`config.mk`:
```
export PLATFORM = ihp-sg13g2
export DESIGN_NAME = alu_pipe
export DESIGN_NICKNAME = d
export VERILOG_FILES = /design/src/rtl/alu_pipe_pkg.sv /design/src/rtl/alu_pipe_core.sv /design/src/rtl/alu_pipe.sv
export SDC_FILE = /design/constraint.sdc
export NUM_CORES = 1
export LEC_CHECK = 0
export BUFFER_PORTS_ARGS = -buffer_cell sg13g2_buf_2
export CORE_UTILIZATION = 59
export DETAILED_ROUTE_END_ITERATION = 8
export PLACE_DENSITY = 0.82
export SLEW_MARGIN = 20
export SYNTH_ARGS = -nofsm -noshare
export SYNTH_HDL_FRONTEND = slang
export SYNTH_SLANG_ARGS = --single-unit
```
`constraint.sdc`:
```
create_clock -name clk -period 2 [get_ports clk]
set_input_delay 0.4 -clock clk [delete_from_list [all_inputs] [get_ports clk]]
set_output_delay 0.4 -clock clk [all_outputs]
set_load 0.01 [all_outputs]
```
`src/rtl/alu_pipe_pkg.sv`:
```
// Shared op encodings and flag bundle for the two-stage pipelined ALU.
package alu_pipe_pkg;
  localparam logic [2:0] ALU_ADD  = 3'd0;
  localparam logic [2:0] ALU_SUB  = 3'd1;
  localparam logic [2:0] ALU_AND  = 3'd2;
  localparam logic [2:0] ALU_OR   = 3'd3;
  localparam logic [2:0] ALU_XOR  = 3'd4;
  localparam logic [2:0] ALU_SHL  = 3'd5;
  localparam logic [2:0] ALU_SHR  = 3'd6;
  localparam logic [2:0] ALU_PASS = 3'd7;

  typedef struct packed {
    logic cout;
    logic zero;
    logic neg;
    logic ovf;
  } alu_flags_t;
endpackage

```
`src/rtl/alu_pipe_core.sv`:
```
// Combinational ALU: op/a/b -> result + flags.
// Define ALU_PIPE_SAT_EN to saturate ADD/SUB to signed limits on overflow.
import alu_pipe_pkg::*;

module alu_pipe_core #(
  parameter int WIDTH = 8
) (
  input  logic [2:0]       op_i,
  input  logic [WIDTH-1:0] a_i,
  input  logic [WIDTH-1:0] b_i,
  output logic [WIDTH-1:0] result_o,
  output logic             cout_o,
  output logic             zero_o,
  output logic             neg_o,
  output logic             ovf_o
);
  logic             is_sub;
  logic [WIDTH-1:0] b_eff;
  logic [WIDTH:0]   sum;
  logic             arith_ovf;
  logic [WIDTH-1:0] res;

  always_comb begin
    is_sub    = (op_i == ALU_SUB);
    b_eff     = is_sub ? ~b_i : b_i;
    sum       = {1'b0, a_i} + {1'b0, b_eff} + {{WIDTH{1'b0}}, is_sub};
    // overflow when like-signed operands produce an opposite-signed sum
    arith_ovf = (a_i[WIDTH-1] == b_eff[WIDTH-1]) && (sum[WIDTH-1] != a_i[WIDTH-1]);
    res       = '0;
    cout_o    = 1'b0;
    ovf_o     = 1'b0;
    case (op_i)
      ALU_ADD, ALU_SUB: begin
        res    = sum[WIDTH-1:0];
        cout_o = sum[WIDTH];
        ovf_o  = arith_ovf;
`ifdef ALU_PIPE_SAT_EN
        if (arith_ovf)
          res = a_i[WIDTH-1] ? {1'b1, {(WIDTH-1){1'b0}}} : {1'b0, {(WIDTH-1){1'b1}}};
`endif
      end
      ALU_AND:  res = a_i & b_i;
      ALU_OR:   res = a_i | b_i;
      ALU_XOR:  res = a_i ^ b_i;
      ALU_SHL: begin
        res    = {a_i[WIDTH-2:0], 1'b0};
        cout_o = a_i[WIDTH-1];
      end
      ALU_SHR: begin
        res    = {1'b0, a_i[WIDTH-1:1]};
        cout_o = a_i[0];
      end
      ALU_PASS: res = b_i;
      default:  res = '0;
    endcase
    result_o = res;
    zero_o   = (res == '0);
    neg_o    = res[WIDTH-1];
  end
endmodule

```
`src/rtl/alu_pipe.sv`:
```
// Two-stage pipelined ALU with valid/ready handshake and full backpressure.
// Saturating ADD/SUB is selected inside alu_pipe_core via ALU_PIPE_SAT_EN.
import alu_pipe_pkg::*;

module alu_pipe #(
  parameter int WIDTH = 8
) (
  input  logic             clk,
  input  logic             rst_n,
  input  logic             in_valid,
  output logic             in_ready,
  input  logic [2:0]       op,
  input  logic [WIDTH-1:0] a,
  input  logic [WIDTH-1:0] b,
  output logic             out_valid,
  input  logic             out_ready,
  output logic [WIDTH-1:0] result,
  output logic             cout,
  output logic             zero,
  output logic             neg,
  output logic             ovf
);
  logic             s1_v_q, s1_v_d;
  logic             s2_v_q, s2_v_d;
  logic [2:0]       op_q;
  logic [WIDTH-1:0] a_q, b_q;
  logic [WIDTH-1:0] res_q;
  alu_flags_t       flags_q;
  logic             s1_ld, s2_ld;

  logic [WIDTH-1:0] core_res;
  alu_flags_t       core_flags;

  alu_pipe_core #(.WIDTH(WIDTH)) u_core (
    .op_i     (op_q),
    .a_i      (a_q),
    .b_i      (b_q),
    .result_o (core_res),
    .cout_o   (core_flags.cout),
    .zero_o   (core_flags.zero),
    .neg_o    (core_flags.neg),
    .ovf_o    (core_flags.ovf)
  );

  // S1 frees up whenever S2 can take its beat, so accept and drain can coincide
  always_comb begin
    in_ready = !s1_v_q || !s2_v_q || out_ready;
    s1_ld    = in_valid && in_ready;
    s2_ld    = s1_v_q && (!s2_v_q || out_ready);
    s1_v_d   = s1_ld || (s1_v_q && !s2_ld);
    s2_v_d   = s2_ld || (s2_v_q && !out_ready);
  end

  always_ff @(posedge clk or negedge rst_n) begin
    if (!rst_n) begin
      s1_v_q  <= 1'b0;
      s2_v_q  <= 1'b0;
      op_q    <= '0;
      a_q     <= '0;
      b_q     <= '0;
      res_q   <= '0;
      flags_q <= '0;
    end else begin
      s1_v_q <= s1_v_d;
      s2_v_q <= s2_v_d;
      if (s1_ld) begin
        op_q <= op;
        a_q  <= a;
        b_q  <= b;
      end
      if (s2_ld) begin
        res_q   <= core_res;
        flags_q <= core_flags;
      end
    end
  end

  assign out_valid = s2_v_q;
  assign result    = res_q;
  assign cout      = flags_q.cout;
  assign zero      = flags_q.zero;
  assign neg       = flags_q.neg;
  assign ovf       = flags_q.ovf;
endmodule

```
==> metrics.cfg, run 1 <==
[sta]
slew_headroom = 0.880
fin_crit_sh = 0.942
setup_viol = 0
finalMaxSlewViolations = 0
final.setup.tns_ns = 0
fin_skew_ns = 0.00774
fmax_mhz = 531
final-hold-violation-count = 0
layout_setup_ws_ns = 0.116
hold_ws_ns = 0.284
drv_fanout = 0
worstMarginPinSlew_ns = 0.300
fin_crit_ns = 1.88

[floorplan]
start_util = 0.611
tap_cells = 0
coreArea_sq_mm = 0.00776
die_area_sq_mm = 0.0155
die_h_um = 125
rows = 23
io_pins = 37
die_x_um = 125

[cells_and_area]
antenna_cells = 0
drive_gt1_frac = 0.138
stdcell_area_sq_mm = 0.00526
nNetsFinal = 424
syn_to_final_growth_pct = 10.9

[global_route]
antenna_found_initial = 0
grt_overflow = 0
grt_pass1_vias = 2557
grtUsageTotal = 0.0899
grt_pass1_wl_mm = 15.7
grt_max_degree = 9

[yosys]
yosys-mux-area-fraction = 0.0995
synth_nets = 364
synthTopCellsByArea = dfrbpq_1 (33%), mux2_1 (10%), o21ai_1 (8.0%), a21oi_1 (4.4%), buf_1 (3.5%)
synth-seq-cells = 32
syn_area_sq_mm = 0.00474
synth_area_per_cell_sq_um = 13.9
synthTopCellsByCount = o21ai_1 (42), dfrbpq_1 (32), mux2_1 (26), a21oi_1 (23), buf_1 (23)
synth_comb_area_leader = simple AND/OR/NAND/NOR gates
yosys.area_share.simple = 0.246
synth_compound_area_frac = 0.204
yosysTopAreaCellShare = 0.331
yosysMostFrequentCell = o21ai_1
synth_ff_type = dfrbpq_1
synth_xor_area_frac = 0.0398
netlist_instances = 341
synthDistinctLibCells = 32
yosysTopAreaCell = dfrbpq_1
ys_seq_area_frac = 0.331
ys_warn_count = 1

[drt]
routed_wl_mm = 9.96
num_vias = 2710
antenna_left = 0
routed_via_density = 6.79
wl_per_cell_um = 25.0
route.detailed.drc = 0
drt-initial-drc-count = 170
drtPass1Iterations = 5

[worst_setup_path]
rrSetupSlack_ns = 0.12
arrival_ns = 1.97
worstPathMaxFanout = 8
cp_data_required_time_ns = 2.09
path_class = flop to flop
start_kind = flop
end_kind = flop

[placed_design]
gp_congestion = 0.500
io_buffers = 36
dpl_cell_area_sq_mm = 0.00507
dp_worst_setup_slack_ns = 0.0731
dp.final_hpwl_mm = 7.72

[outcome]
status = finished clean

[clock_network]
htree_levels = 3
holdBufCountCts = 0
clockBufferDepth = 2
tritoncts = done
cts.sinks = 32
clkSlewWorstSetupHoldPaths_ns = 0.04
cts_root_buf = buf_4
insertion_delay_ns = 0.23
cts_buffers = 9

[pwr]
p_leak_uw = 0.186
ir_drop_v = 0.00492
powerDensity_mw_per_mm2 = 427

[min_path]
hold_class = flop to flop

[flow_run]
drv_cap = 0

-- registers in the layout, summed over array words and instances, names as in the netlist --
signal and count:
a_q 8, b_q 8, cout 1, op_q 3
out_valid 1, ovf 1, result 8, s1_v_q 1
zero 1
-- cells in the final DEF, fill, tap and decap left out, drive strengths merged, types with 4 or more instances in the layout --
master and instances:
a21o 5, nor2 18, nand3 12, inv 19, a22oi 14, o21ai 42, nand2b 12, nor2b 9
a21oi 23, and2 10, xnor2 7, xor2 6, buf 88, or2 10, nand2 21, nand4 6
nor3 9, nor4 6, dfrbpq 32, nand3b 4, mux2 26, a221oi 11
-- worst paths after layout --
kind                                startpoint                    end  cells past startpoint
setup reg to reg           op_q[2]$_DFFE_PN0P_       zero$_DFFE_PN0P_                     10
min in group asynchronous                rst_n  result[7]$_DFFE_PN0P_                      1
max in group asynchronous                rst_n     a_q[2]$_DFFE_PN0P_                      2
hold reg to reg                ovf$_DFFE_PN0P_        ovf$_DFFE_PN0P_                      2
hold / removal                 ovf$_DFFE_PN0P_        ovf$_DFFE_PN0P_                      2
setup / recovery           op_q[2]$_DFFE_PN0P_       zero$_DFFE_PN0P_                     10
-- power breakdown --
| part | switching [uW] | internal, uW | total, uW |
|---|---|---|---|
| Sequential | 74.5 | 1020 | 1100 |
| Combinational | 468 | 369 | 837 |
| Clock | 150 | 164 | 314 |
| Total | 692 | 1550 | 2250 |
-- per-layer routing --
metal,GRT usage,vias to the layer above,wire length [um]
Metal1,-,1349,-
Metal2,0.224,1226,4800
Metal3,0.143,125,4500
Metal4,0.00307,10,610
Metal5,0,-,56
-- cell type report --
type | instances | area, sq um
timing repair buffer | 79 | 644
fill | 394 | 2510
multi-input combinational | 260 | 2810
inverter | 19 | 103
sequential | 32 | 1570
clock buffer | 9 | 131
-- critical path, stage by stage, from the launching register on --
cell and delay (ns):
dfrbpq_1 0.22, nor2_2 0.19, a22oi_1 0.10, a221oi_1 0.26
nor2_2 0.11, a221oi_1 0.16, buf_2 0.13, nand4_1 0.16
and4_2 0.18, mux2_1 0.13, o21ai_1 0.10
-- cell families (layout without fill, tap and decap cells) --
| group | count (synthesis) | count (layout) |
|---|---|---|
| compound gates | 95 | 95 |
| flops | 32 | 32 |
| xor+xnor | 13 | 13 |
| simple gates | 126 | 126 |
| mux | 26 | 26 |
| buf+inv | 49 | 107 |
-- timing repair --
action | CTS | global route
gates resized for setup | 0 | 4
setup buffers | 0 | 4
endpoints found under the setup margin | 0 | 5
-- through the flow --
step,utilization,total power (uW),instances
6_report,0.677,2250,399
5_1_grt,0.677,2370,399
4_1_cts,0.671,2230,395
3_5_place_dp,0.654,1910,386
3_3_place_gp,0.654,1890,386
2_1_floorplan,-,1690,341
No activity file was read; power rests on OpenSTA's default activity.
==> run 2: changes to the inputs <==
Settings changed: ABC_AREA from default to 1, CORE_UTILIZATION 59 to 61, PLACE_DENSITY 0.82 to 0.87.
Clock period 2 ns to 2.3 ns, I/O delays scaled along.
==> metrics.cfg, run 2 <==
[floorplan]
die_h_um = 112
die_x_um = 112
start_util = 0.655
rows = 19
tap_cells = 0
coreArea_sq_mm = 0.00548
die_area_sq_mm = 0.0125
io_pins = 37

[yosys]
synth_ff_type = dfrbpq_1
syn_area_sq_mm = 0.00359
synth_area_per_cell_sq_um = 14.4
ys_warn_count = 1
yosysTopAreaCellShare = 0.436
synth-seq-cells = 32
ys_seq_area_frac = 0.436
yosysTopAreaCell = dfrbpq_1
synth_nets = 273
synthDistinctLibCells = 25
synthTopCellsByArea = dfrbpq_1 (44%), a21oi_1 (8.1%), nor2_1 (6.3%), nand2_1 (5.3%), mux2_1 (5.1%)
netlist_instances = 250
synthTopCellsByCount = a21oi_1 (32), dfrbpq_1 (32), nor2_1 (31), nand2_1 (26), inv_1 (25)

[sta]
final.setup.tns_ns = 0
fin_crit_sh = 0.784
finalMaxSlewViolations = 0
fmax_mhz = 555
hold_ws_ns = 0.291
drv_fanout = 0
final-hold-violation-count = 0
fin_skew_ns = 0.00584
slew_headroom = 0.865
rsz0062_at_grt = no
setup_viol = 0
worstMarginPinSlew_ns = 0.340
fin_crit_ns = 1.80

[flow_run]
drv_cap = 0

[worst_setup_path]
worstPathMaxFanout = 8
cp_slowest_cell = dfrbpq_1
path_class = flop to flop
r2r_start = op_q[0]$_DFFE_PN0P_
crit_path_frequent_cell = nor2_1
cp_slowest_stage_delay_ns = 0.24
cp_top_family = simple AND/OR/NAND/NOR gates
cp_data_required_time_ns = 2.40
reg2reg_to = zero$_DFFE_PN0P_
r2r_cells = 13
rrSetupSlack_ns = 0.50
arrival_ns = 1.90
start_kind = flop
cp_cell_sequence = nand2_1 > nor2_1 > nor2_1 > a21oi_1 > nor4_1 > nand2_1 > nor3_1 > nand3_1 > nor2_1 > nand3_1 > nor2_1 > nand3_1 > nand2_1
end_kind = flop
cp.buffers_inverters = 0

[min_path]
hold_class = flop to flop
holdPathStages = 2
hold_end = ovf$_DFFE_PN0P_
min-delay-start = ovf$_DFFE_PN0P_

[global_route]
grtUsageTotal = 0.0729
grt_pass1_vias = 1764
grt_overflow = 0
grt_use_metal2 = 0.174
grtUsagemetal3 = 0.123
antenna_found_initial = 0
grt_use_metal4 = 0
grt.busiest_layer = Metal2
grt_max_degree = 9
grt_pass1_wl_mm = 9.97

[clock_network]
cts_buffers = 9
holdBufCountCts = 0
clockBufferDepth = 2
tritoncts = done
clkSlewWorstSetupHoldPaths_ns = 0.04
ctsResizeCount = 0
cts_root_buf = buf_4
postCtsSetupBuffers = 0
cts.sinks = 32
htree_levels = 3
insertion_delay_ns = 0.22

[drt]
num_vias = 1771
wl_per_cell_um = 20.0
routed_via_density = 5.94
drtPass1Iterations = 4
routed_wl_mm = 5.97
antenna_left = 0
route.detailed.drc = 0
drt-initial-drc-count = 130

[cells_and_area]
layout_commonest_cell = buf_2
multi_input_area_sq_mm = 0.00181
drive_gt1_frac = 0.185
antenna_cells = 0
n_fill_cell = 251
seq_area_sq_mm = 0.00157
syn_to_final_growth_pct = 12.6
post-route-util = 0.738
layout_common_cells = buf_2 (36), a21oi_1 (32), dfrbpq_1 (32), nor2_1 (31), nand2_1 (26)
nNetsFinal = 323

[placed_design]
gp_congestion = 0.488
io_buffers = 36
dp.final_hpwl_mm = 4.80

[pwr]
report.power.total_uw = 1640
ir_drop_v = 0.00319
powerDensity_mw_per_mm2 = 406
p_leak_uw = 0.115

[outcome]
status = finished clean

-- run 2: metrics by stage --
stage               cell area, sq um  cells  worst slack (ns)
finish                          4050    298             0.497
floorplan                       3590    250             0.718
global route                    4050    298             0.166
global placement                3920    289             0.498
CTS                             4050    298             0.495
detailed placement              3920    289             0.499
-- run 2: worst max path at each step --
| stage | start | end | depth (start not counted) |
|---|---|---|---|
| final | op_q[0]$_DFFE_PN0P_ | zero$_DFFE_PN0P_ | 13 |
| after global routing | op_q[0]$_DFFE_PN0P_ | zero$_DFFE_PN0P_ | 13 |
| after CTS | op_q[0]$_DFFE_PN0P_ | zero$_DFFE_PN0P_ | 13 |
| after detailed placement | out_ready | zero$_DFFE_PN0P_ | 13 |
| after global placement | out_ready | zero$_DFFE_PN0P_ | 13 |
| after floorplan | op_q[1]$_DFFE_PN0P_ | zero$_DFFE_PN0P_ | 18 |
-- run 2: cell type report --
cell class,count,area share
timing repair buffer,46,0.0987
sequential,32,0.387
clock buffer,9,0.0323
inverter,25,0.0336
multi-input combinational,186,0.448
-- run 2: cells by family (layout without fill, tap and decap cells) --
| family | Yosys count | in the layout | synth area share |
|---|---|---|---|
| AOI/OAI and AO/OA | 61 | 61 | 0.167 |
| xor gates and xnor gates | 11 | 11 | 0.0444 |
| buffers and inverters | 32 | 80 | 0.0591 |
| DFF | 32 | 32 | 0.436 |
| muxes | 10 | 10 | 0.0505 |
| and+or+nand+nor | 104 | 104 | 0.242 |
-- run 2: where the power goes --
part | switching, uW | internal [uW]
sequential | 52.5 | 885
clock | 119 | 143
combinational | 245 | 199
total | 417 | 1230
-- run 2: layer usage --
layer   part of all wire  wire (um)  vias up
Metal3              0.46       2720       45
Metal2              0.51       3050      763
Metal4             0.029        173        2
Metal5            0.0039         23        -
Metal1                 -          -      961
-- run 2: worst register-to-register path, stage by stage, from the launching register on --
cell,delay [ns]
dfrbpq_1,0.24
nand2_1,0.16
nor2_1,0.10
nor2_1,0.23
a21oi_1,0.12
nor4_1,0.16
nand2_1,0.11
nor3_1,0.13
nand3_1,0.09
nor2_1,0.07
nand3_1,0.08
nor2_1,0.08
nand3_1,0.07
nand2_1,0.04
==> run 3: changes to the inputs <==
Settings changed: ABC_AREA 1 to 0, CORE_UTILIZATION 61 to 54, PLACE_DENSITY 0.87 to 0.79.
Clock period 2.3 ns to 1.5 ns, I/O delays scaled along.
==> metrics.cfg, run 3 (synthesis gave the netlist of run 1 again) <==
[outcome]
status = finished, violations left
violations = negative setup slack

[sta]
layout_setup_ws_ns = -0.279
fmax_mhz = 562
setup_viol = 7
rsz0062_at_grt = yes
worstMarginPinSlew_ns = 0.260
final.setup.tns_ns = -1.49
fin_skew_ns = 0.00279
fin_crit_ns = 1.78
fin_crit_sh = 1.19
finalMaxSlewViolations = 0
hold_ws_ns = 0.243
final-hold-violation-count = 0
slew_headroom = 0.896
drv_fanout = 0

[clock_network]
cts.sinks = 32
cts_buffers = 9
tritoncts = done
htree_levels = 3
clkSlewWorstSetupHoldPaths_ns = 0.04
insertion_delay_ns = 0.23
cts_root_buf = buf_4
clockBufferDepth = 2

[placed_design]
io_buffers = 36
gp_congestion = 0.484
dp_cells = 463
dp.final_hpwl_mm = 8.79

[global_route]
grt_pass1_wl_mm = 18.4
grt_max_degree = 9
grtUsageTotal = 0.0995
grt_overflow = 0
grt_pass1_vias = 3020
antenna_found_initial = 0

[min_path]
hold_class = input port to flop

[drt]
wl_metal2_mm = 5.80
drt-initial-drc-count = 265
num_vias = 3064
drtPass1Iterations = 4
routed_wl_mm = 11.3
metal3WireLength_mm = 4.62
route.metal4.wl_um = 887
routed_via_density = 6.28
antenna_left = 0
wl_per_cell_um = 23.3
route.detailed.drc = 0

[pwr]
p_leak_uw = 0.190
report.power.total_uw = 3250
powerDensity_mw_per_mm2 = 540
ir_drop_v = 0.00364

[floorplan]
die_x_um = 129
rows = 24
coreArea_sq_mm = 0.00845
tap_cells = 0
io_pins = 37
start_util = 0.561
die_h_um = 129
die_area_sq_mm = 0.0166

[cells_and_area]
antenna_cells = 0
layout_common_cells = buf_1 (109), buf_2 (54), o21ai_1 (42), dfrbpq_1 (30), mux2_1 (26)
nNetsFinal = 513
n_fill_cell = 404
stdcell_count = 488
syn_to_final_growth_pct = 26.9
layout_commonest_cell = buf_1
drive_gt1_frac = 0.164
multi_input_area_sq_mm = 0.00283
seq_area_sq_mm = 0.00157

[worst_setup_path]
arrival_ns = 1.88
cp.buffers_inverters = 3
cp_slowest_stage_delay_ns = 0.20
cp_cell_sequence = nor2_2 > buf_2 > nand3_1 > a21oi_2 > buf_1 > nor2_2 > a221oi_1 > buf_2 > nand4_1 > and4_2 > mux2_1 > o21ai_1
path_class = flop to flop
end_kind = flop
cp_data_required_time_ns = 1.60
cp_slowest_cell = dfrbpq_2
start_kind = flop
worstPathMaxFanout = 5
cp_top_family = simple AND/OR/NAND/NOR gates

[flow_run]
drv_cap = 0

-- run 3: cell count changes in the layout (fill, tap and decap cells not counted), moves of 8 or more --
cell / previous run / this run
o21ai_1: 17 / 42
mux2_1: 10 / 26
buf_1: 10 / 109
or2_1: 0 / 10
a22oi_1: 3 / 14
a21oi_1: 32 / 20
buf_2: 36 / 54
nand2_2: 8 / 0
and2_1: 2 / 10
nor2_1: 31 / 15
-- run 3: stage by stage --
stage,area [sq um],worst slack [ns],util
5_1_grt,6010,-0.403,0.712
6_report,6010,-0.279,0.712
3_5_place_dp,5690,-0.246,0.674
4_1_cts,5990,-0.211,0.709
2_1_floorplan,4740,-0.163,-
3_3_place_gp,5690,-0.162,0.674
-- run 3: final timing paths --
kind | startpoint | to | slack [ns] | cells after the start
worst min-delay path | in_valid | s1_v_q$_DFF_PN0_ | 0.24 | 2
worst max register to register | op_q[2]$_DFFE_PN0P_ | zero$_DFFE_PN0P_ | -0.28 | 12
min in group asynchronous | rst_n | b_q[3]$_DFFE_PN0P_ | 0.32 | 1
max in group asynchronous | rst_n | b_q[0]$_DFFE_PN0P_ | 0.88 | 2
worst max-delay path | op_q[2]$_DFFE_PN0P_ | zero$_DFFE_PN0P_ | -0.28 | 12
worst min register to register | result[2]$_DFFE_PN0P_ | result[2]$_DFFE_PN0P_ | 0.29 | 2
-- run 3: where the power goes --
group | internal [uW] | switching [uW] | total (uW)
sequential | 1360 | 87.4 | 1450
clock | 219 | 194 | 413
combinational | 657 | 726 | 1380
total | 2240 | 1010 | 3250
-- run 3: final cells by class --
class                      instances  share of cell area
multi-input combinational        260               0.470
timing repair buffer             168               0.230
clock buffer                       9              0.0217
inverter                          19              0.0172
sequential                        32               0.261
-- run 3: metal layers --
layer   vias to the layer above  GRT usage  share of wire
Metal1                     1532          -              -
Metal2                     1360      0.257           0.51
Metal3                      164      0.144           0.41
Metal4                        8     0.0124          0.078
Metal5                        -          0         0.0035
-- run 3: worst register-to-register path: cells and delay by family, from the launching register on --
| family | cells | stage delay, ns |
|---|---|---|
| AOI/OAI and AO/OA | 3 | 0.38 |
| buffers and inverters | 3 | 0.39 |
| DFF | 1 | 0.20 |
| muxes | 1 | 0.13 |
| and+or+nand+nor | 5 | 0.56 |
-- run 3: what timing repair did --
action / 4_1_cts / 5_1_grt
gates resized for setup: 11 / 4
pin swaps: 17 / 7
endpoints found under the hold margin: 0 / 0
setup buffers: 16 / 4
hold buffers: 0 / 0
endpoints found under the setup margin: 7 / 8
